The PDK used here is IHP SG13G2 with a modified .lib file: the timing, capacitance and power values were changed, while the .lef, .gds and wire RC files are unchanged. All results below are for the modified .lib, and differ from what the original PDK gives.

`src/rtl/mcu_spi_pkg.sv`:
```
// Shared opcodes, frame geometry, FSM states and the STATUS word layout for the
// MCU-facing SPI responder that drains Goertzel magnitudes.
package mcu_spi_pkg;

   localparam int CMD_BITS   = 8;
   localparam int RESP_BITS  = 16;
   localparam int FRAME_BITS = CMD_BITS + RESP_BITS;

   localparam logic [7:0] CMD_POP    = 8'h01;
   localparam logic [7:0] CMD_PEEK   = 8'h02;
   localparam logic [7:0] CMD_STATUS = 8'h03;
   localparam logic [7:0] CMD_CLEAR  = 8'h04;

   localparam int ST_OVERRUN_BIT = 15;
   localparam int ST_EMPTY_BIT   = 14;
   localparam int ST_FULL_BIT    = 13;

   typedef enum logic [1:0] {
      IDLE,
      CMD,
      RESP,
      DONE
   } state_e;

   function automatic logic [RESP_BITS-1:0] status_word(input logic       ov,
                                                        input logic       empty,
                                                        input logic       full,
                                                        input logic [7:0] count);
      logic [RESP_BITS-1:0] w;
      w                 = {8'h00, count};
      w[ST_OVERRUN_BIT] = ov;
      w[ST_EMPTY_BIT]   = empty;
      w[ST_FULL_BIT]    = full;
      return w;
   endfunction

endpackage

```
`src/rtl/mag_fifo.sv`:
```
// Single-clock FIFO for magnitude results; pointers carry one extra wrap bit so
// full and empty are told apart by the pointer difference alone.
module mag_fifo #(
   parameter int DEPTH  = 8,
   parameter int DATA_W = 16
) (
   input  logic                   clk_i,
   input  logic                   rst_i,
   input  logic                   push_i,
   input  logic [DATA_W-1:0]      push_data_i,
   input  logic                   pop_i,
   input  logic                   flush_i,
   output logic [DATA_W-1:0]      head_o,
   output logic [$clog2(DEPTH):0] count_o,
   output logic                   full_o,
   output logic                   empty_o
);

   localparam int AW = $clog2(DEPTH);

   logic [AW:0]       wr_ptr_q, wr_ptr_d;
   logic [AW:0]       rd_ptr_q, rd_ptr_d;
   logic [DATA_W-1:0] mem_q [DEPTH];
   logic              do_push;
   logic              do_pop;

   assign count_o = wr_ptr_q - rd_ptr_q;
   assign empty_o = (count_o == '0);
   assign full_o  = (count_o == (AW+1)'(DEPTH));
   assign head_o  = mem_q[rd_ptr_q[AW-1:0]];

   // A pop frees the slot a full-FIFO push writes into, so both may proceed.
   assign do_push = push_i & ~flush_i & (~full_o | pop_i);
   assign do_pop  = pop_i & ~flush_i & ~empty_o;

   always_comb begin
      wr_ptr_d = wr_ptr_q + (AW+1)'(do_push);
      rd_ptr_d = flush_i ? wr_ptr_q : rd_ptr_q + (AW+1)'(do_pop);
   end

   always_ff @(posedge clk_i or posedge rst_i) begin
      if (rst_i) begin
         wr_ptr_q <= '0;
         rd_ptr_q <= '0;
      end else begin
         wr_ptr_q <= wr_ptr_d;
         rd_ptr_q <= rd_ptr_d;
      end
   end

   // NOTE: storage has no reset; entries are only visible once written.
   always_ff @(posedge clk_i) begin
      if (do_push) begin
         mem_q[wr_ptr_q[AW-1:0]] <= push_data_i;
      end
   end

endmodule

```
`src/rtl/mcu_spi_responder.sv`:
```
// Mode-0 SPI responder: synchronises the MCU pins into sys_clk, decodes an 8-bit
// command, shifts a 16-bit response and commits side effects on the 24th rise.
module mcu_spi_responder
   import mcu_spi_pkg::*;
#(
   parameter int DEPTH  = 8,
   parameter int DATA_W = 16
) (
   input  logic              sys_clk,
   input  logic              rst,
   input  logic              mag_valid,
   input  logic [DATA_W-1:0] mag_data,
   input  logic              spi_csn,
   input  logic              spi_sck,
   input  logic              spi_mosi,
   output logic              spi_miso,
   output logic              spi_miso_oe,
   output logic              irq,
   output logic              overrun
);

   localparam int CNT_W = $clog2(FRAME_BITS);

   // Pipe index 0 = first flop, 1 = synchronised value, 2 = edge-detect history.
   logic [2:0] csn_pipe_q, sck_pipe_q, mosi_pipe_q;
   logic       csn_fall, csn_rise, sck_rise, sck_fall, mosi_bit;

   state_e                state_q, state_d;
   logic [CNT_W-1:0]      bit_cnt_q, bit_cnt_d;
   logic [CMD_BITS-2:0]   cmd_sr_q, cmd_sr_d;
   logic [RESP_BITS-1:0]  resp_sr_q, resp_sr_d;
   logic [7:0]            cmd_q, cmd_d;
   logic                  pop_ok_q, pop_ok_d;
   logic                  miso_q, miso_d;
   logic                  oe_q;
   logic                  overrun_q, overrun_d;
   logic                  commit;
   logic [7:0]            cmd_word;
   logic [RESP_BITS-1:0]  resp_load;

   logic [DATA_W-1:0]      fifo_head;
   logic [$clog2(DEPTH):0] fifo_count;
   logic                   fifo_full, fifo_empty, fifo_pop, fifo_flush, ov_clear;

   always_ff @(posedge sys_clk or posedge rst) begin
      if (rst) begin
         csn_pipe_q  <= 3'b111;
         sck_pipe_q  <= 3'b000;
         mosi_pipe_q <= 3'b000;
      end else begin
         csn_pipe_q  <= {csn_pipe_q[1:0], spi_csn};
         sck_pipe_q  <= {sck_pipe_q[1:0], spi_sck};
         mosi_pipe_q <= {mosi_pipe_q[1:0], spi_mosi};
      end
   end

   assign csn_fall = csn_pipe_q[2] & ~csn_pipe_q[1];
   assign csn_rise = ~csn_pipe_q[2] & csn_pipe_q[1];
   assign sck_rise = ~sck_pipe_q[2] & sck_pipe_q[1];
   assign sck_fall = sck_pipe_q[2] & ~sck_pipe_q[1];
   assign mosi_bit = mosi_pipe_q[2];
   assign cmd_word = {cmd_sr_q, mosi_bit};

   always_comb begin
      resp_load = '0;
      case (cmd_word)
         CMD_POP, CMD_PEEK: resp_load = fifo_empty ? '0 : RESP_BITS'(fifo_head);
         CMD_STATUS:        resp_load = status_word(overrun_q, fifo_empty, fifo_full,
                                                    8'(fifo_count));
         default:           resp_load = '0;
      endcase
   end

   always_comb begin
      state_d   = state_q;
      bit_cnt_d = bit_cnt_q;
      cmd_sr_d  = cmd_sr_q;
      resp_sr_d = resp_sr_q;
      cmd_d     = cmd_q;
      pop_ok_d  = pop_ok_q;
      miso_d    = miso_q;
      commit    = 1'b0;
      if (csn_rise) begin
         state_d   = IDLE;
         bit_cnt_d = '0;
         miso_d    = 1'b0;
      end else begin
         case (state_q)
            IDLE: begin
               if (csn_fall) begin
                  state_d   = CMD;
                  bit_cnt_d = '0;
                  miso_d    = 1'b0;
               end
            end
            CMD: begin
               if (sck_rise) begin
                  cmd_sr_d  = {cmd_sr_q[CMD_BITS-3:0], mosi_bit};
                  bit_cnt_d = bit_cnt_q + 1'b1;
                  if (bit_cnt_q == CNT_W'(CMD_BITS - 1)) begin
                     cmd_d     = cmd_word;
                     // Latched so a POP that saw an empty FIFO never pops a later arrival.
                     pop_ok_d  = ~fifo_empty;
                     resp_sr_d = resp_load;
                     state_d   = RESP;
                  end
               end
            end
            RESP: begin
               if (sck_fall) begin
                  miso_d    = resp_sr_q[RESP_BITS-1];
                  resp_sr_d = {resp_sr_q[RESP_BITS-2:0], 1'b0};
               end else if (sck_rise) begin
                  bit_cnt_d = bit_cnt_q + 1'b1;
                  if (bit_cnt_q == CNT_W'(FRAME_BITS - 1)) begin
                     commit  = 1'b1;
                     state_d = DONE;
                     miso_d  = 1'b0;
                  end
               end
            end
            DONE:    miso_d = 1'b0;
            default: state_d = IDLE;
         endcase
      end
   end

   assign fifo_pop   = commit & (cmd_q == CMD_POP) & pop_ok_q;
   assign fifo_flush = commit & (cmd_q == CMD_CLEAR);
   assign ov_clear   = commit & ((cmd_q == CMD_STATUS) | (cmd_q == CMD_CLEAR));

   always_comb begin
      overrun_d = ov_clear ? 1'b0 : overrun_q;
      if (mag_valid & fifo_full & ~fifo_pop & ~fifo_flush) begin
         overrun_d = 1'b1;
      end
   end

   always_ff @(posedge sys_clk or posedge rst) begin
      if (rst) begin
         state_q   <= IDLE;
         bit_cnt_q <= '0;
         cmd_sr_q  <= '0;
         resp_sr_q <= '0;
         cmd_q     <= '0;
         pop_ok_q  <= 1'b0;
         miso_q    <= 1'b0;
         oe_q      <= 1'b0;
         overrun_q <= 1'b0;
      end else begin
         state_q   <= state_d;
         bit_cnt_q <= bit_cnt_d;
         cmd_sr_q  <= cmd_sr_d;
         resp_sr_q <= resp_sr_d;
         cmd_q     <= cmd_d;
         pop_ok_q  <= pop_ok_d;
         miso_q    <= miso_d;
         oe_q      <= ~csn_pipe_q[1];
         overrun_q <= overrun_d;
      end
   end

   mag_fifo #(
      .DEPTH  (DEPTH),
      .DATA_W (DATA_W)
   ) u_fifo (
      .clk_i       (sys_clk),
      .rst_i       (rst),
      .push_i      (mag_valid),
      .push_data_i (mag_data),
      .pop_i       (fifo_pop),
      .flush_i     (fifo_flush),
      .head_o      (fifo_head),
      .count_o     (fifo_count),
      .full_o      (fifo_full),
      .empty_o     (fifo_empty)
   );

   assign spi_miso    = miso_q;
   assign spi_miso_oe = oe_q;
   assign irq         = ~fifo_empty;
   assign overrun     = overrun_q;

endmodule

```
`config.mk`:
```
export PLATFORM = ihp-sg13g2
export DESIGN_NAME = mcu_spi_responder
export DESIGN_NICKNAME = d
export VERILOG_FILES = /design/src/rtl/mcu_spi_pkg.sv /design/src/rtl/mag_fifo.sv /design/src/rtl/mcu_spi_responder.sv
export SDC_FILE = /design/constraint.sdc
export NUM_CORES = 1
export LEC_CHECK = 0
export BUFFER_PORTS_ARGS = -buffer_cell sg13g2_buf_2
export CORE_ASPECT_RATIO = 2
export CORE_MARGIN = 20
export CORE_UTILIZATION = 65
export CTS_BUF_LIST = sg13g2_buf_16
export DETAILED_ROUTE_END_ITERATION = 16
export LIB_FILES = /design/modified/sg13g2_stdcell_typ_1p20V_25C.lib
export PLACE_DENSITY = 0.87
export SYNTH_ARGS = -nofsm -noshare
export SYNTH_HDL_FRONTEND = slang
export SYNTH_SLANG_ARGS = --single-unit
```
`constraint.sdc`:
```
create_clock -name sys_clk -period 4 [get_ports sys_clk]
set_clock_uncertainty 0.05 [all_clocks]
set_input_delay 0.8 -clock sys_clk [delete_from_list [all_inputs] [get_ports sys_clk]]
set_output_delay 0.8 -clock sys_clk [all_outputs]
set_load 0.02 [all_outputs]
```
`ihp-sg13g2_excerpts/config.mk`:
```
# Excerpt of ihp-sg13g2/config.mk
# A value set with ?= is a default, which the design's own settings replace.
export DONT_USE_CELLS += \
sg13g2_lgcp_1 \
sg13g2_sighold \
sg13g2_slgcp_1 \
sg13g2_dfrbp_2
export CORE_MARGIN ?= 17.5
export PLACE_DENSITY ?= 0.65
export MIN_ROUTING_LAYER    ?= Metal2
export MAX_ROUTING_LAYER    ?= Metal5
```
`ihp-sg13g2_excerpts/tech.lef`:
```
# Excerpt of ihp-sg13g2/lef/sg13g2_tech.lef
LAYER Metal2
  TYPE ROUTING ;
  DIRECTION VERTICAL ;
  PITCH 0.48 ;
  WIDTH 0.20 ;
END Metal2
LAYER Metal3
  TYPE ROUTING ;
  DIRECTION HORIZONTAL ;
  PITCH 0.42 ;
  WIDTH 0.20 ;
END Metal3
LAYER Metal4
  TYPE ROUTING ;
  DIRECTION VERTICAL ;
  PITCH 0.48 ;
  WIDTH 0.20 ;
END Metal4
LAYER Metal5
  TYPE ROUTING ;
  DIRECTION HORIZONTAL ;
  PITCH 0.42 ;
  WIDTH 0.20 ;
END Metal5
# Excerpt of ihp-sg13g2/lef/sg13g2_stdcell.lef
SITE CoreSite
  CLASS CORE ;
  SIZE 0.48 BY 3.78 ;
END CoreSite
```
`ihp-sg13g2_excerpts/setRC.tcl`:
```
# Excerpt of ihp-sg13g2/setRC.tcl
# kohm/um and pF/um, for estimates until the routed wires are extracted.
set_layer_rc -layer Metal2 -resistance 2.53519E-03 -capacitance 1.69121E-04
set_layer_rc -layer Metal3 -resistance 1.54329E-03 -capacitance 1.82832E-04
set_layer_rc -layer Metal4 -resistance 6.31424E-04 -capacitance 1.66454E-04
set_layer_rc -layer Metal5 -resistance 6.84051E-04 -capacitance 8.57431E-05
set_wire_rc -signal -resistance 2.07259E-03 -capacitance 1.73072E-04
set_wire_rc -clock -resistance 2.48603E-03 -capacitance 1.44812E-04
```
`ihp-sg13g2_excerpts/modified/cells.lib`:
```
/* Modified .lib (not the original IHP SG13G2 values) */
/* An excerpt, not the whole library; the values are the modified ones that the flow read. It holds,
   for a selection of cell families, the type with the most instances after synthesis of the first
   run. Some cells of the worst setup path after layout of the first run are included. Delay tables
   are given for some arcs of that path, cut to the rows and columns near its slews and loads. Where
   several tables fit an arc's edges, the slowest sets its delay; tables that set no delay on this
   path are left out. The other tables are samples, cut to their first index points. Other cells,
   attributes and tables are omitted. */
/* /design/modified/sg13g2_stdcell_typ_1p20V_25C.lib (modified) */
library (sg13g2_stdcell_typ_1p20V_25C) {
  delay_model : table_lookup;
  capacitive_load_unit (1,pf);
  leakage_power_unit : "1pW";
  time_unit : "1ns";
  voltage_unit : "1V";
  input_threshold_pct_fall : 50;
  input_threshold_pct_rise : 50;
  nom_voltage : 1.2;
  output_threshold_pct_fall : 50;
  output_threshold_pct_rise : 50;
  slew_lower_threshold_pct_fall : 20;
  slew_lower_threshold_pct_rise : 20;
  slew_upper_threshold_pct_fall : 80;
  slew_upper_threshold_pct_rise : 80;
  power_lut_template (POWER_7x7ds1) {
    variable_1 : input_transition_time;
    variable_2 : total_output_net_capacitance;
  }
  lu_table_template (TIMING_DELAY_7x7ds1) {
    variable_1 : input_net_transition;
    variable_2 : total_output_net_capacitance;
  }
  power_lut_template (passive_POWER_7x1ds1) {
    variable_1 : input_transition_time;
  }
  cell (sg13g2_a21oi_1) {
    area : 9.072;
    cell_leakage_power : 107.608;
    pin (Y) {
      direction : "output";
      function : "!((A1*A2)+B1)";
      timing () {
        related_pin : "A1";
        timing_sense : negative_unate;
        timing_type : combinational;
        cell_rise (TIMING_DELAY_7x7ds1) {
          index_1 ("0.0186, 0.0966, 0.174");
          index_2 ("0.001, 0.0234");
          values ( \
            "0.055354, 0.21087", \
            "0.0857244, 0.249171", \
            "0.102349, 0.281373" \
          );
        }
      }
    }
    pin (A1) {
      direction : "input";
      capacitance : 0.00355643;
    }
    pin (A2) {
      direction : "input";
      capacitance : 0.0035984;
    }
    pin (B1) {
      direction : "input";
      capacitance : 0.00339638;
    }
  }
  cell (sg13g2_and2_1) {
    area : 9.072;
    cell_leakage_power : 149.995;
    pin (X) {
      direction : "output";
      function : "(A*B)";
      timing () {
        related_pin : "A";
        timing_sense : positive_unate;
        timing_type : combinational;
        cell_rise (TIMING_DELAY_7x7ds1) {
          index_1 ("0.0186, 0.0966");
          index_2 ("0.001, 0.0234");
          values ( \
            "0.0470712, 0.0959082", \
            "0.0699259, 0.119454" \
          );
        }
      }
    }
    pin (A) {
      direction : "input";
      capacitance : 0.00289852;
    }
    pin (B) {
      direction : "input";
      capacitance : 0.00289118;
    }
  }
  cell (sg13g2_buf_1) {
    area : 7.2576;
    cell_leakage_power : 83.8409;
    pin (X) {
      direction : "output";
      function : "A";
      timing () {
        related_pin : "A";
        timing_sense : positive_unate;
        timing_type : combinational;
        cell_fall (TIMING_DELAY_7x7ds1) {
          index_1 ("0.0966, 0.174, 0.3294, 0.6408");
          index_2 ("0.0234, 0.039, 0.0648");
          values ( \
            "0.0980738, 0.122189, 0.161822", \
            "0.11279, 0.13698, 0.176719", \
            "0.134266, 0.158391, 0.198174", \
            "0.163718, 0.187866, 0.227555" \
          );
        }
      }
      internal_power () {
        related_pin : "A";
        rise_power (POWER_7x7ds1) {
          index_1 ("0.0186, 0.0966, 0.174");
          index_2 ("0.001, 0.0234");
          values ( \
            "0.00914307, 0.00979907", \
            "0.00870888, 0.00924658", \
            "0.00876966, 0.00916411" \
          );
        }
      }
    }
    pin (A) {
      direction : "input";
      capacitance : 0.00183335;
    }
  }
  cell (sg13g2_dfrbpq_1) {
    area : 48.9888;
    cell_leakage_power : 357.361;
    pin (Q) {
      direction : "output";
      function : "IQ";
      timing () {
        related_pin : "CLK";
        timing_sense : non_unate;
        timing_type : rising_edge;
        cell_rise (TIMING_DELAY_7x7ds1) {
          index_1 ("0.0186, 0.0966");
          index_2 ("0.001, 0.0234, 0.039, 0.0648");
          values ( \
            "0.175069, 0.248143, 0.296657, 0.377151", \
            "0.217149, 0.290866, 0.33951, 0.419604" \
          );
        }
      }
    }
    pin (CLK) {
      direction : "input";
      capacitance : 0.00282507;
      internal_power () {
        rise_power (passive_POWER_7x1ds1) {
          index_1 ("0.0186, 0.0966, 0.174");
          values ( \
            "0.017233, 0.0166304, 0.0166716" \
          );
        }
      }
    }
    pin (D) {
      direction : "input";
      capacitance : 0.00144801;
    }
    pin (RESET_B) {
      direction : "input";
      capacitance : 0.00518839;
    }
    ff (IQ,IQN) {
      clear : "RESET_B'";
      clocked_on : "CLK";
      next_state : "D";
    }
  }
  cell (sg13g2_inv_1) {
    area : 5.4432;
    cell_leakage_power : 74.3438;
    pin (Y) {
      direction : "output";
      function : "!(A)";
      timing () {
        related_pin : "A";
        timing_sense : negative_unate;
        timing_type : combinational;
        cell_rise (TIMING_DELAY_7x7ds1) {
          index_1 ("0.0186, 0.0966, 0.174");
          index_2 ("0.001, 0.0234");
          values ( \
            "0.0191252, 0.0789541", \
            "0.0370451, 0.118462", \
            "0.0459971, 0.149758" \
          );
        }
      }
    }
    pin (A) {
      direction : "input";
      capacitance : 0.00260938;
    }
  }
  cell (sg13g2_mux2_1) {
    area : 18.144;
    cell_leakage_power : 263.583;
    pin (X) {
      direction : "output";
      function : "(!S*A0)+(S*A1)";
      timing () {
        related_pin : "S";
        timing_sense : negative_unate;
        timing_type : combinational;
        when : "(A0 * !A1)";
        cell_rise (TIMING_DELAY_7x7ds1) {
          index_1 ("0.0186, 0.0966");
          index_2 ("0.001, 0.0234");
          values ( \
            "0.127118, 0.203284", \
            "0.163749, 0.24003" \
          );
        }
      }
      internal_power () {
        related_pin : "S";
        rise_power (POWER_7x7ds1) {
          index_1 ("0.0186, 0.0966, 0.174");
          index_2 ("0.001, 0.0234, 0.039");
          values ( \
            "0.0107106, 0.0111597, 0.0111921", \
            "0.0106028, 0.0110291, 0.0110981", \
            "0.010566, 0.0109088, 0.0109815" \
          );
        }
      }
    }
    pin (A0) {
      direction : "input";
      capacitance : 0.00247469;
    }
    pin (A1) {
      direction : "input";
      capacitance : 0.0025673;
    }
    pin (S) {
      direction : "input";
      capacitance : 0.00449478;
    }
  }
  cell (sg13g2_nand4_1) {
    area : 10.8864;
    cell_leakage_power : 113.549;
    pin (Y) {
      direction : "output";
      function : "!(A*B*C*D)";
      timing () {
        related_pin : "C";
        timing_sense : negative_unate;
        timing_type : combinational;
        cell_fall (TIMING_DELAY_7x7ds1) {
          index_1 ("0.0966, 0.174, 0.3294");
          index_2 ("0.001, 0.0234, 0.039");
          values ( \
            "0.083872, 0.229682, 0.328021", \
            "0.0982104, 0.250536, 0.34943", \
            "0.11939, 0.287993, 0.390045" \
          );
        }
      }
    }
    pin (A) {
      direction : "input";
      capacitance : 0.00312942;
    }
    pin (B) {
      direction : "input";
      capacitance : 0.00328127;
    }
    pin (C) {
      direction : "input";
      capacitance : 0.00330169;
    }
    pin (D) {
      direction : "input";
      capacitance : 0.00326928;
    }
  }
  cell (sg13g2_nor2b_2) {
    area : 12.7008;
    pin (Y) {
      direction : "output";
      function : "!(A+!B_N)";
      timing () {
        related_pin : "B_N";
        timing_sense : positive_unate;
        timing_type : combinational;
        cell_rise (TIMING_DELAY_7x7ds1) {
          index_1 ("0.0966, 0.174");
          index_2 ("0.001, 0.0468");
          values ( \
            "0.0955989, 0.206744", \
            "0.116301, 0.228096" \
          );
        }
      }
    }
    pin (A) {
      direction : "input";
      capacitance : 0.00453732;
    }
    pin (B_N) {
      direction : "input";
      capacitance : 0.00214438;
    }
  }
  cell (sg13g2_nor3_1) {
    area : 9.072;
    cell_leakage_power : 114.101;
    pin (Y) {
      direction : "output";
      function : "!(A+B+C)";
    }
    pin (A) {
      direction : "input";
      capacitance : 0.00240878;
    }
    pin (B) {
      direction : "input";
      capacitance : 0.00241781;
    }
    pin (C) {
      direction : "input";
      capacitance : 0.00231901;
    }
  }
  cell (sg13g2_o21ai_1) {
    area : 9.072;
    cell_leakage_power : 101.312;
    pin (Y) {
      direction : "output";
      function : "!((A1+A2)*B1)";
      timing () {
        related_pin : "A1";
        timing_sense : negative_unate;
        timing_type : combinational;
        cell_rise (TIMING_DELAY_7x7ds1) {
          index_1 ("0.0186, 0.0966, 0.174");
          index_2 ("0.001, 0.0234");
          values ( \
            "0.0474575, 0.158775", \
            "0.0676973, 0.181783", \
            "0.0808576, 0.201473" \
          );
        }
      }
    }
    pin (A1) {
      direction : "input";
      capacitance : 0.0032704;
    }
    pin (A2) {
      direction : "input";
      capacitance : 0.00324038;
    }
    pin (B1) {
      direction : "input";
      capacitance : 0.00311334;
    }
  }
  cell (sg13g2_or4_1) {
    area : 14.5152;
    cell_leakage_power : 98.0461;
    pin (X) {
      direction : "output";
      function : "(A+B+C+D)";
      timing () {
        related_pin : "D";
        timing_sense : positive_unate;
        timing_type : combinational;
        cell_fall (TIMING_DELAY_7x7ds1) {
          index_1 ("0.0966, 0.174, 0.3294, 0.6408");
          index_2 ("0.001, 0.0234, 0.039, 0.0648");
          values ( \
            "0.159913, 0.243506, 0.283361, 0.343122", \
            "0.182926, 0.266902, 0.30705, 0.366936", \
            "0.219616, 0.305101, 0.345525, 0.405991", \
            "0.273101, 0.36266, 0.403381, 0.463323" \
          );
        }
      }
    }
    pin (A) {
      direction : "input";
      capacitance : 0.00271724;
    }
    pin (B) {
      direction : "input";
      capacitance : 0.00262201;
    }
    pin (C) {
      direction : "input";
      capacitance : 0.00258761;
    }
    pin (D) {
      direction : "input";
      capacitance : 0.0025014;
    }
  }
  cell (sg13g2_tiehi) {
    area : 7.2576;
    cell_leakage_power : 59.2274;
    pin (L_HI) {
      direction : "output";
      function : "1";
    }
  }
  cell (sg13g2_xnor2_1) {
    area : 14.5152;
    cell_leakage_power : 196.715;
    pin (Y) {
      direction : "output";
      function : "!(A^B)";
      timing () {
        related_pin : "A";
        timing_sense : non_unate;
        timing_type : combinational;
        cell_rise (TIMING_DELAY_7x7ds1) {
          index_1 ("0.0186, 0.0966, 0.174");
          index_2 ("0.001, 0.0234");
          values ( \
            "0.0375333, 0.128626", \
            "0.0565371, 0.150822", \
            "0.0683426, 0.169993" \
          );
        }
      }
    }
    pin (A) {
      direction : "input";
      capacitance : 0.0053407;
    }
    pin (B) {
      direction : "input";
      capacitance : 0.00483389;
    }
  }
}
```
The following results are with the modified .lib, not the original.
Cells and area after synthesis of the first run, for the excerpt's cell types
- instances and area (cell ; number ; area (sq um)):
    dfrbpq_1 ; 187 ; 9160.9
    mux2_1 ; 160 ; 2903.0
    buf_1 ; 35 ; 254.0
    inv_1 ; 25 ; 136.1
    a21oi_1 ; 18 ; 163.3
    xnor2_1 ; 15 ; 217.7
    nand4_1 ; 14 ; 152.4
    nor3_1 ; 14 ; 127.0
    o21ai_1 ; 14 ; 127.0
    and2_1 ; 6 ; 54.4
    or4_1 ; 2 ; 29.0
    nor2b_2 ; 2 ; 25.4
    tiehi ; 1 ; 7.3
    other types (21) ; 156 ; 2657.9
    total ; 649 ; 16015.6

Worst setup path after layout of the first run, arc by arc
Loads are pin plus wire capacitance. Wire resistance can move a delay away from a plain table lookup.
- path kind: register -> register
- clock arrival at the launching flip-flop: 0.1714 ns
- arc by arc (cell ; timing arc ; edges ; wire delay to the input (ns) ; input slew (ns) ; fanout ; load capacitance (pF) ; arc delay (ns) ; arrival at the output (ns)):
    dfrbpq_1 ; CLK to Q ; rise to rise ; 0.0000 ; 0.0139 ; 8 ; 0.0348 ; 0.2809 ; 0.4523
    nor2b_2 ; B_N to Y ; rise to rise ; 0.0001 ; 0.1638 ; 7 ; 0.0302 ; 0.1845 ; 0.6369
    nand4_1 ; C to Y ; rise to fall ; 0.0001 ; 0.1160 ; 3 ; 0.0205 ; 0.2157 ; 0.8527
    or4_1 ; D to X ; fall to fall ; 0.0004 ; 0.2026 ; 6 ; 0.0357 ; 0.3052 ; 1.1583
    nand2_2 ; A to Y ; fall to rise ; 0.0006 ; 0.1356 ; 4 ; 0.0159 ; 0.0615 ; 1.2203
    buf_1 ; A to X ; rise to rise ; 0.0002 ; 0.0486 ; 8 ; 0.0360 ; 0.1128 ; 1.3332
    nand4_1 ; A to Y ; rise to fall ; 0.0002 ; 0.1051 ; 6 ; 0.0391 ; 0.3167 ; 1.6502
    buf_1 ; A to X ; fall to fall ; 0.0003 ; 0.3553 ; 7 ; 0.0485 ; 0.1742 ; 1.8247
    buf_1 ; A to X ; fall to fall ; 0.0020 ; 0.1083 ; 6 ; 0.0359 ; 0.1193 ; 1.9460
    mux2_1 ; S to X ; fall to rise ; 0.0003 ; 0.0806 ; 1 ; 0.0073 ; 0.1776 ; 2.1239
- arrival: 2.1240 ns
- data required time: 3.9866 ns
- path slack: 1.8626 ns

The following results are with the modified .lib, not the original.
==> results.yml, run 1 <==
setup_path:
  critPathCaptureType: "register"
  timing.rr.start: "state_q[1]"
  cp.required_ps: 3990
  crit_path_cell_trace: "nor2b_2, nand4_1, or4_1, nand2_2, buf_1, nand4_1, buf_1, buf_1, mux2_1"
  worst_setup_path_startpoint: "state_q[1]"
  worst_path_max_delay_cell: "nand4_1"
  crit_arrival_ps: 2120
  worst_path_maximum_fanout: 8
  crit_path_frequent_cell: "buf_1"
  crit_path_max_incr_delay_ps: 320
  worst-r2r-setup-slack_ps: 1860
  crit_type: "reg2reg"
  start_kind: "register"
  worstSetupEndpoint: "u_fifo.mem_q[7][14]"
  rr_worst_depth: 9
  regToRegEndpoint: "u_fifo.mem_q[7][14]"
synthesis:
  synthTopCellsByCount: "dfrbpq_1, mux2_1, buf_1, mux4_1, inv_1"
  mappedNetlistArea_mm2: 0.0160
  yosysSeqAreaShare_pct: 57.2
  ffs_latches_synth: 187
  post-synth-top-area-fraction_pct: 57.2
  synth.top_cells.by_area: "dfrbpq_1, mux2_1, mux4_1, buf_1, xnor2_1"
  yosysTopAreaCell: "dfrbpq_1"
  syn_inst: 649
  yosys_warnings: 1
  postSynthAreaPerCell_um2: 24.7
  ys_dominant_reg_cell: "dfrbpq_1"
  synthMostInstantiatedCell: "dfrbpq_1"
  synthDistinctLibCells: 34
route:
  top_signal_layer_used: "Metal4"
  drc: 0
  drt.antenna.violating_nets: 0
  route.vias.total: 5694
  wl_um: 27900
  drt-pass1-iter-count: 4
  metal3RoutedLength_um: 9830
  wl_per_cell_um: 33.3
  post_drt_via_cell_ratio: 6.80
  metal4RoutedLength_um: 1380
  drt-metal2-wl_um: 16700
  drt_iter0_drcs: 449
layout:
  fillCellCount: 795
  antenna_cells_inserted: 0
  num-nets-final: 856
  final_cells: 837
  multi_input_comb_area_mm2: 0.00597
  syn2layout_area_growth_pct: 18.9
  sequential_cell_area_in_the_final_layout_mm2: 0.00916
  fraction_of_layout_cells_with_a_size_suffix_above_1_pct: 9.68
clock_tree:
  number_of_hold_buffers_added_after_cts: 0
  clk_root_buf: "buf_16"
  tritoncts: "done"
  clock_sink_count: 187
  tritoncts.num_buffers: 49
  cts_setup_buffers: 0
  cts.clk_slew.worst_paths_ps: 20
  cts_max_path_buffers: 3
  cts-htree-levels: 5
  clkLatencyLatePin_ps: 170
  cts.repair.resized: 0
global_routing:
  first_global_vias: 5861
  grt_antenna_before_repair: 0
  grt.total_usage_pct: 9.86
  grt_overflow: 0
  grt_pass1_wl_um: 43300
  grt_start_max_net_pins: 17
floorplan:
  row_count: 58
  die_h_um: 262
  dieArea_mm2: 0.0396
  floorplan.core_area_mm2: 0.0242
  tapCellCount: 0
  initial_core_util_pct: 66.2
  die_w_um: 151
  io_pins: 26
flow_run:
  maxCapViolations: 0
timing:
  timing.final.max_slew_violations: 0
  hold_viol_final: 0
  post-route-period-util_pct: 53.4
  fmax_mhz: 468
  fanout_violations: 1
  final.min_clock_period_ps: 2140
  fin_tns_setup_ps: 0
  rsz0062_at_grt: "false"
  worstMarginPinSlew_ps: 466
  timing.max_slew.rel_slack_pct: 81.4
  finalSetupViolations: 0
power_and_ir_drop:
  p_leak_nw: 464
  worst_ir_drop_vdd_v: 0.00863
  power.density_mw_per_mm2: 552
outcome:
  run_status: "complete, but fails checks"
  violations: "fanout limit"
placed_design:
  dpl.cell_count: 783
  globalplace.congestion: 0.470
  buffer_ports.inserted: 25
  dp_hpwl_um: 19600
worst_hold_path:
  worstHoldPathType: "reg2reg"
[logic make-up after synthesis]
kind of cell,share of synthesized area [%]
flip-flops,57.2
XOR/XNOR,1.72
multiplexers,25.7
AND/OR/NAND/NOR,6.28
other,0.0453
buffers and inverters,5.51
AO/OA/AOI/OAI,3.51
[routing by layer]
layer	GRT usage, %	up-vias
Metal5	0	-
Metal4	0.374	0
Metal1	-	2762
Metal2	28.6	2736
Metal3	12.1	196
[state kept, by name, indices dropped and copies added (netlist names)]
register         count
u_fifo.mem_q       128
resp_sr_q           16
cmd_q                8
cmd_sr_q             7
bit_cnt_q            5
u_fifo.rd_ptr_q      4
u_fifo.wr_ptr_q      4
csn_pipe_q           3
mosi_pipe_q          3
sck_pipe_q           3
state_q              2
overrun              1
pop_ok_q             1
spi_miso             1
spi_miso_oe          1
[per-stage QoR]
step	cell area (um^2)	power [mW]	util, %	hold slack (ps)	setup slack, ps
finish	19000	10.5	78.7	160	1860
global route	19000	10.7	78.7	163	1750
CTS	19000	10.5	78.7	160	1900
detailed placement	16800	7.01	69.4	157	1940
global placement	16800	6.93	69.4	158	2020
floorplan	16900	6.79	-	156	1920
[placed cells by master, fill, tap and decap left out, types with 11 or more instances in the layout]
| cell | instances |
|---|---|
| nor2b_1 | 12 |
| buf_1 | 50 |
| nand4_1 | 14 |
| mux4_1 | 32 |
| o21ai_1 | 14 |
| a21oi_1 | 18 |
| a221oi_1 | 14 |
| buf_2 | 25 |
| dfrbpq_1 | 187 |
| xnor2_1 | 15 |
| mux2_1 | 160 |
| inv_1 | 30 |
| nor2_1 | 14 |
| nand2_1 | 11 |
| tiehi | 128 |
| nor3_1 | 14 |
| buf_16 | 49 |
[worst min-delay path by stage]
| stage | start | to | slack [ps] | depth (start not counted) |
|---|---|---|---|---|
| 6_report | csn_pipe_q[0] | csn_pipe_q[1] | 160 | 0 |
| 5_1_grt | csn_pipe_q[0] | csn_pipe_q[1] | 160 | 0 |
| 4_1_cts | csn_pipe_q[0] | csn_pipe_q[1] | 160 | 0 |
| 3_5_place_dp | csn_pipe_q[0] | csn_pipe_q[1] | 160 | 0 |
| 3_3_place_gp | csn_pipe_q[0] | csn_pipe_q[1] | 160 | 0 |
| 2_1_floorplan | csn_pipe_q[0] | csn_pipe_q[1] | 160 | 0 |
[worst max-delay path, delay by kind of cell (launching register included)]
| family | cells | cell delay (ps) |
|---|---|---|
| flip-flops | 1 | 280 |
| multiplexers | 1 | 180 |
| buffers and inverters | 3 | 400 |
| AND/OR/NAND/NOR | 5 | 1090 |
[layout make-up]
type	count	area share, %
clock inverters	5	0.143
inverters	26	0.753
multi-input cells	367	31.3
clock buffers	49	11.7
repair buffers	75	3.10
flip-flops and latches	187	48.1
tie cells	128	4.88
[power by group]
group	internal, mW	total (mW)	switching (mW)
logic	0.813	1.23	0.413
registers	5.53	5.81	0.282
clock network	2.85	3.48	0.625
total	9.19	10.5	1.32
No activity file was read; power rests on OpenSTA's default activity.
==> run 2, diff against run 1 <==
Settings changed: CORE_UTILIZATION 65 to 61, PLACE_DENSITY 0.87 to 0.82.
Clock period 4 ns to 2 ns, I/O delays scaled along.
The following results are with the modified .lib, not the original.
==> results.yml, run 2 (synthesis gave the netlist of run 1 again) <==
global_routing:
  grt_start_max_net_pins: 17
  grt_overflow: 0
  grt.total_usage_pct: 9.11
  grt_antenna_before_repair: 0
  first_global_vias: 5887
  grt_pass1_wl_um: 42600
route:
  metal4RoutedLength_um: 1560
  post_drt_via_cell_ratio: 6.69
  drt.antenna.violating_nets: 0
  drt-pass1-iter-count: 4
  wl_um: 27400
  metal3RoutedLength_um: 9770
  drt_iter0_drcs: 411
  route.vias.total: 5685
  wl_per_cell_um: 32.2
  top_signal_layer_used: "Metal5"
  drc: 0
  drt-metal2-wl_um: 16000
timing:
  timing.final.max_slew_violations: 0
  final.setup.worst_slack_ps: 124
  fanout_violations: 1
  fin_tns_setup_ps: 0
  rsz0062_at_grt: "false"
  hold_viol_final: 0
  fmax_mhz: 533
  timing.max_slew.rel_slack_pct: 87.2
  worstMarginPinSlew_ps: 320
  final.min_clock_period_ps: 1880
  finalSetupViolations: 0
  post-route-period-util_pct: 93.8
layout:
  fillCellCount: 909
  num-nets-final: 869
  layout.cells.most_common: "dfrbpq_1"
  fraction_of_layout_cells_with_a_size_suffix_above_1_pct: 10.5
  highest_count_cells_in_the_layout_ignoring_fill_and_taps: "dfrbpq_1, mux2_1, tiehi"
  syn2layout_area_growth_pct: 19.6
  largest_register_ffs: 128
  antenna_cells_inserted: 0
clock_tree:
  tritoncts: "done"
  clock_sink_count: 187
  cts.clk_slew.worst_paths_ps: 10
  cts-htree-levels: 5
  clk_root_buf: "buf_16"
  cts.repair.resized: 0
  tritoncts.num_buffers: 49
  cts_max_path_buffers: 3
  clkLatencyLatePin_ps: 170
setup_path:
  worst_path_maximum_fanout: 8
  regToRegEndpoint: "u_fifo.mem_q[4][14]"
  rr_worst_depth: 8
  timing.rr.start: "state_q[1]"
  start_kind: "register"
  worst-path-stages: 8
  crit_path_max_incr_delay_ps: 280
  worst_path_max_delay_cell: "dfrbpq_1"
  worstSetupEndpoint: "u_fifo.mem_q[4][14]"
  crit_arrival_ps: 1860
  cp.required_ps: 1990
  critical_path.top_delay_family: "simple AND/OR/NAND/NOR gates"
  worst-r2r-setup-slack_ps: 120
  critPathCaptureType: "register"
  crit_type: "reg2reg"
  crit_path_cell_trace: "nor2b_2, nand4_1, or4_1, nand2_2, buf_1, nand4_1, buf_1, mux2_1"
  worst_setup_path_startpoint: "state_q[1]"
  timing.critical_path.buf_inv: 2
floorplan:
  die_h_um: 269
  die_w_um: 155
  floorplan.core_area_mm2: 0.0255
  dieArea_mm2: 0.0416
  initial_core_util_pct: 62.9
  io_pins: 26
  tapCellCount: 0
  row_count: 59
power_and_ir_drop:
  worst_ir_drop_vdd_v: 0.0129
  p_leak_nw: 535
  power.density_mw_per_mm2: 1100
worst_hold_path:
  worstHoldPathType: "reg2reg"
outcome:
  violations: "fanout limit"
  run_status: "complete, but fails checks"
placed_design:
  dp_hpwl_um: 19700
  dp_worst_setup_slack_ps: 166
  globalplace.congestion: 0.479
  buffer_ports.inserted: 25
flow_run:
  maxCapViolations: 0
## run 2: how the worst min path moves through the flow
stage                           endpoint  slack [ps]            from  cells past startpoint
final                      csn_pipe_q[1]         160   csn_pipe_q[0]                      0
after global routing       sck_pipe_q[1]         170   sck_pipe_q[0]                      0
after CTS                  csn_pipe_q[1]         170   csn_pipe_q[0]                      0
after detailed placement  mosi_pipe_q[2]         160  mosi_pipe_q[1]                      0
after global placement     csn_pipe_q[1]         160   csn_pipe_q[0]                      0
after floorplan            csn_pipe_q[1]         160   csn_pipe_q[0]                      0
## run 2: stage by stage
step                utilization, %  hold slack (ps)  total power, mW  cells  instance area, um^2
global placement              66.2              161             13.9    793                16900
finish                        75.2              165             21.0    850                19100
global route                  75.2              173             21.5    850                19100
CTS                           75.1              167             21.0    847                19100
floorplan                        -              156             13.6    776                16900
detailed placement            66.2              159             14.0    793                16900
## run 2: metal layers
metal	global-route usage (%)	vias to the layer above
Metal1	-	2786
Metal5	0	-
Metal4	0.676	8
Metal3	11.3	212
Metal2	26.3	2679
## run 2: final cells by class
class | instances | area, um^2 | share of cell area [%]
clock buffers | 49 | 2220 | 11.6
multi-input cells | 367 | 5970 | 31.2
tie cells | 128 | 929 | 4.85
repair buffers | 88 | 699 | 3.65
clock inverters | 5 | 27.2 | 0.142
inverters | 26 | 143 | 0.749
flip-flops and latches | 187 | 9160 | 47.8
## run 2: what timing repair did
item	CTS	global route
setup buffers	0	3
hold buffers	0	0
endpoints found under the setup margin	0	13
endpoints found under the hold margin	0	0
## run 2: report_power, final
group	switching [mW]	internal (mW)	total, mW
Combinational	0.795	1.65	2.45
Clock	1.23	5.70	6.93
Sequential	0.564	11.1	11.6
Total	2.59	18.4	21.0
==> run 3, diff against run 2 <==
Settings changed: ABC_AREA set to 1.
The following results are with the modified .lib, not the original.
==> results.yml, run 3 <==
power_and_ir_drop:
  worst_ir_drop_vdd_v: 0.0211
  power.density_mw_per_mm2: 1080
  p_leak_nw: 557
  post-layout-total-power_mw: 21.5
layout:
  final_cells: 1275
  syn2layout_area_growth_pct: 17.9
  largest_register_ffs: 128
  fraction_of_layout_cells_with_a_size_suffix_above_1_pct: 11.9
  layout.cells.most_common: "o21ai_1"
  num-nets-final: 1294
  highest_count_cells_in_the_layout_ignoring_fill_and_taps: "o21ai_1, dfrbpq_1, nand2_1"
  core_occupancy_in_the_finished_layout_pct: 73.6
  antenna_cells_inserted: 0
  postLayoutCellArea_mm2: 0.0200
timing:
  finalSetupViolations: 0
  timing.final.max_slew_violations: 0
  timing.max_slew.rel_slack_pct: 85.3
  final.setup.worst_slack_ps: 221
  rsz0062_at_grt: "false"
  fin_worst_hold_slack_ps: 165
  fanout_violations: 1
  hold_viol_final: 0
  fin_tns_setup_ps: 0
  post-route-period-util_pct: 88.9
  fmax_mhz: 562
  worstMarginPinSlew_ps: 368
  final.min_clock_period_ps: 1780
setup_path:
  crit_type: "reg2out"
  crit_path_frequent_cell: "nand2_1"
  crit_path_cell_trace: "inv_1, nand2_1, nand2_1, xnor2_1, nor2b_1, inv_2, buf_2"
  worst_setup_path_startpoint: "u_fifo.rd_ptr_q[2]"
  critPathCaptureType: "output pin"
  cp.required_ps: 1550
  worst_path_max_delay_cell: "dfrbpq_1"
  crit_path_max_incr_delay_ps: 310
  start_kind: "register"
  worst_path_maximum_fanout: 7
  crit_arrival_ps: 1330
  timing.rr.start: "u_fifo.rd_ptr_q[2]"
synthesis:
  synthMostInstantiatedCell: "o21ai_1"
  synth.top_cells.by_area: "dfrbpq_1, o21ai_1, nand2_1, nand2_2, inv_1"
  yosys_warnings: 1
  mappedNetlistArea_mm2: 0.0169
  yosysTopAreaCell: "dfrbpq_1"
  ffs_latches_synth: 187
  yosysSeqAreaShare_pct: 54.1
  synthDistinctLibCells: 34
  synthTopCellsByCount: "o21ai_1, dfrbpq_1, nand2_1, inv_1"
  syn_inst: 1046
  ys_dominant_reg_cell: "dfrbpq_1"
  post-synth-top-area-fraction_pct: 54.1
  postSynthAreaPerCell_um2: 16.2
clock_tree:
  cts-htree-levels: 5
  clk_root_buf: "buf_16"
  cts_setup_buffers: 0
  cts.repair.resized: 0
  clock_sink_count: 187
  cts.clk_slew.worst_paths_ps: 10
  cts_max_path_buffers: 3
  tritoncts: "done"
  tritoncts.num_buffers: 49
  number_of_hold_buffers_added_after_cts: 0
  clkLatencyLatePin_ps: 180
worst_hold_path:
  worstHoldPathType: "reg2reg"
  hold_path.startpoint: "mosi_pipe_q[0]"
route:
  drt.antenna.violating_nets: 0
  drc: 0
  wl_um: 32400
  drt-metal2-wl_um: 18300
  wl_per_cell_um: 25.4
  drt_iter0_drcs: 522
  route.vias.total: 8013
  drt-pass1-iter-count: 4
  metal4RoutedLength_um: 2940
  post_drt_via_cell_ratio: 6.28
  metal3RoutedLength_um: 11100
placed_design:
  dp_worst_setup_slack_ps: 350
  dp_hpwl_um: 22900
  place_area_mm2: 0.0177
  buffer_ports.inserted: 25
  dpl.cell_count: 1221
  globalplace.congestion: 0.476
floorplan:
  io_pins: 26
  floorplan.core_area_mm2: 0.0271
  die_w_um: 158
  die_h_um: 276
  initial_core_util_pct: 62.5
  row_count: 61
  dieArea_mm2: 0.0435
  tapCellCount: 0
outcome:
  run_status: "complete, but fails checks"
  violations: "fanout limit"
global_routing:
  first_global_vias: 7672
  grt_antenna_before_repair: 0
  grt.total_usage_pct: 10.3
  grt_pass1_wl_um: 51100
  grt_overflow: 0
  grt_start_max_net_pins: 17
flow_run:
  maxCapViolations: 0
run 3: final timing paths:
path / cells after the start / to / slack (ps)
setup / recovery: 7 / irq / 220
min in group asynchronous: 2 / bit_cnt_q[4] / 390
hold / removal: 0 / mosi_pipe_q[1] / 160
setup reg to reg: 11 / u_fifo.mem_q[3][12] / 250
hold reg to reg: 0 / mosi_pipe_q[1] / 160
max in group asynchronous: 5 / csn_pipe_q[0] / 990
run 3: layer usage:
metal | up-vias | global-route usage [%] | share of wire, %
Metal1 | 3905 | - | -
Metal2 | 3671 | 29.5 | 56
Metal3 | 430 | 12.8 | 34
Metal4 | 7 | 0.814 | 9.1
Metal5 | - | 0 | 0.19
run 3: cells by family (layout without fill, tap and decap cells):
group,Yosys count,count (layout),share of synthesized area (%)
buf+inv,180,282,9.94
compound gates,285,285,15.4
flops,187,187,54.1
simple gates,380,380,19.4
xor+xnor,12,12,1.03
mux,1,1,0.107
other cells,1,128,0.0429
run 3: cell type report:
cell class / instances / area (um^2)
sequential: 187 / 9160
fill: 1165 / 7150
multi-input combinational: 678 / 6090
clock buffer: 49 / 2220
tie: 128 / 929
timing repair buffer: 117 / 904
inverter: 111 / 639
clock inverter: 5 / 27.2
run 3: worst max-delay path, delay by kind of cell, from the launching register on:
family        cells  cell delay [ps]
buf+inv           3              440
flops             1              310
xor+xnor          1               90
simple gates      3              300
run 3: power by group:
part / switching [mW] / internal (mW)
registers: 0.563 / 11.0
clock network: 1.27 / 5.70
logic: 1.55 / 1.45
total: 3.38 / 18.1
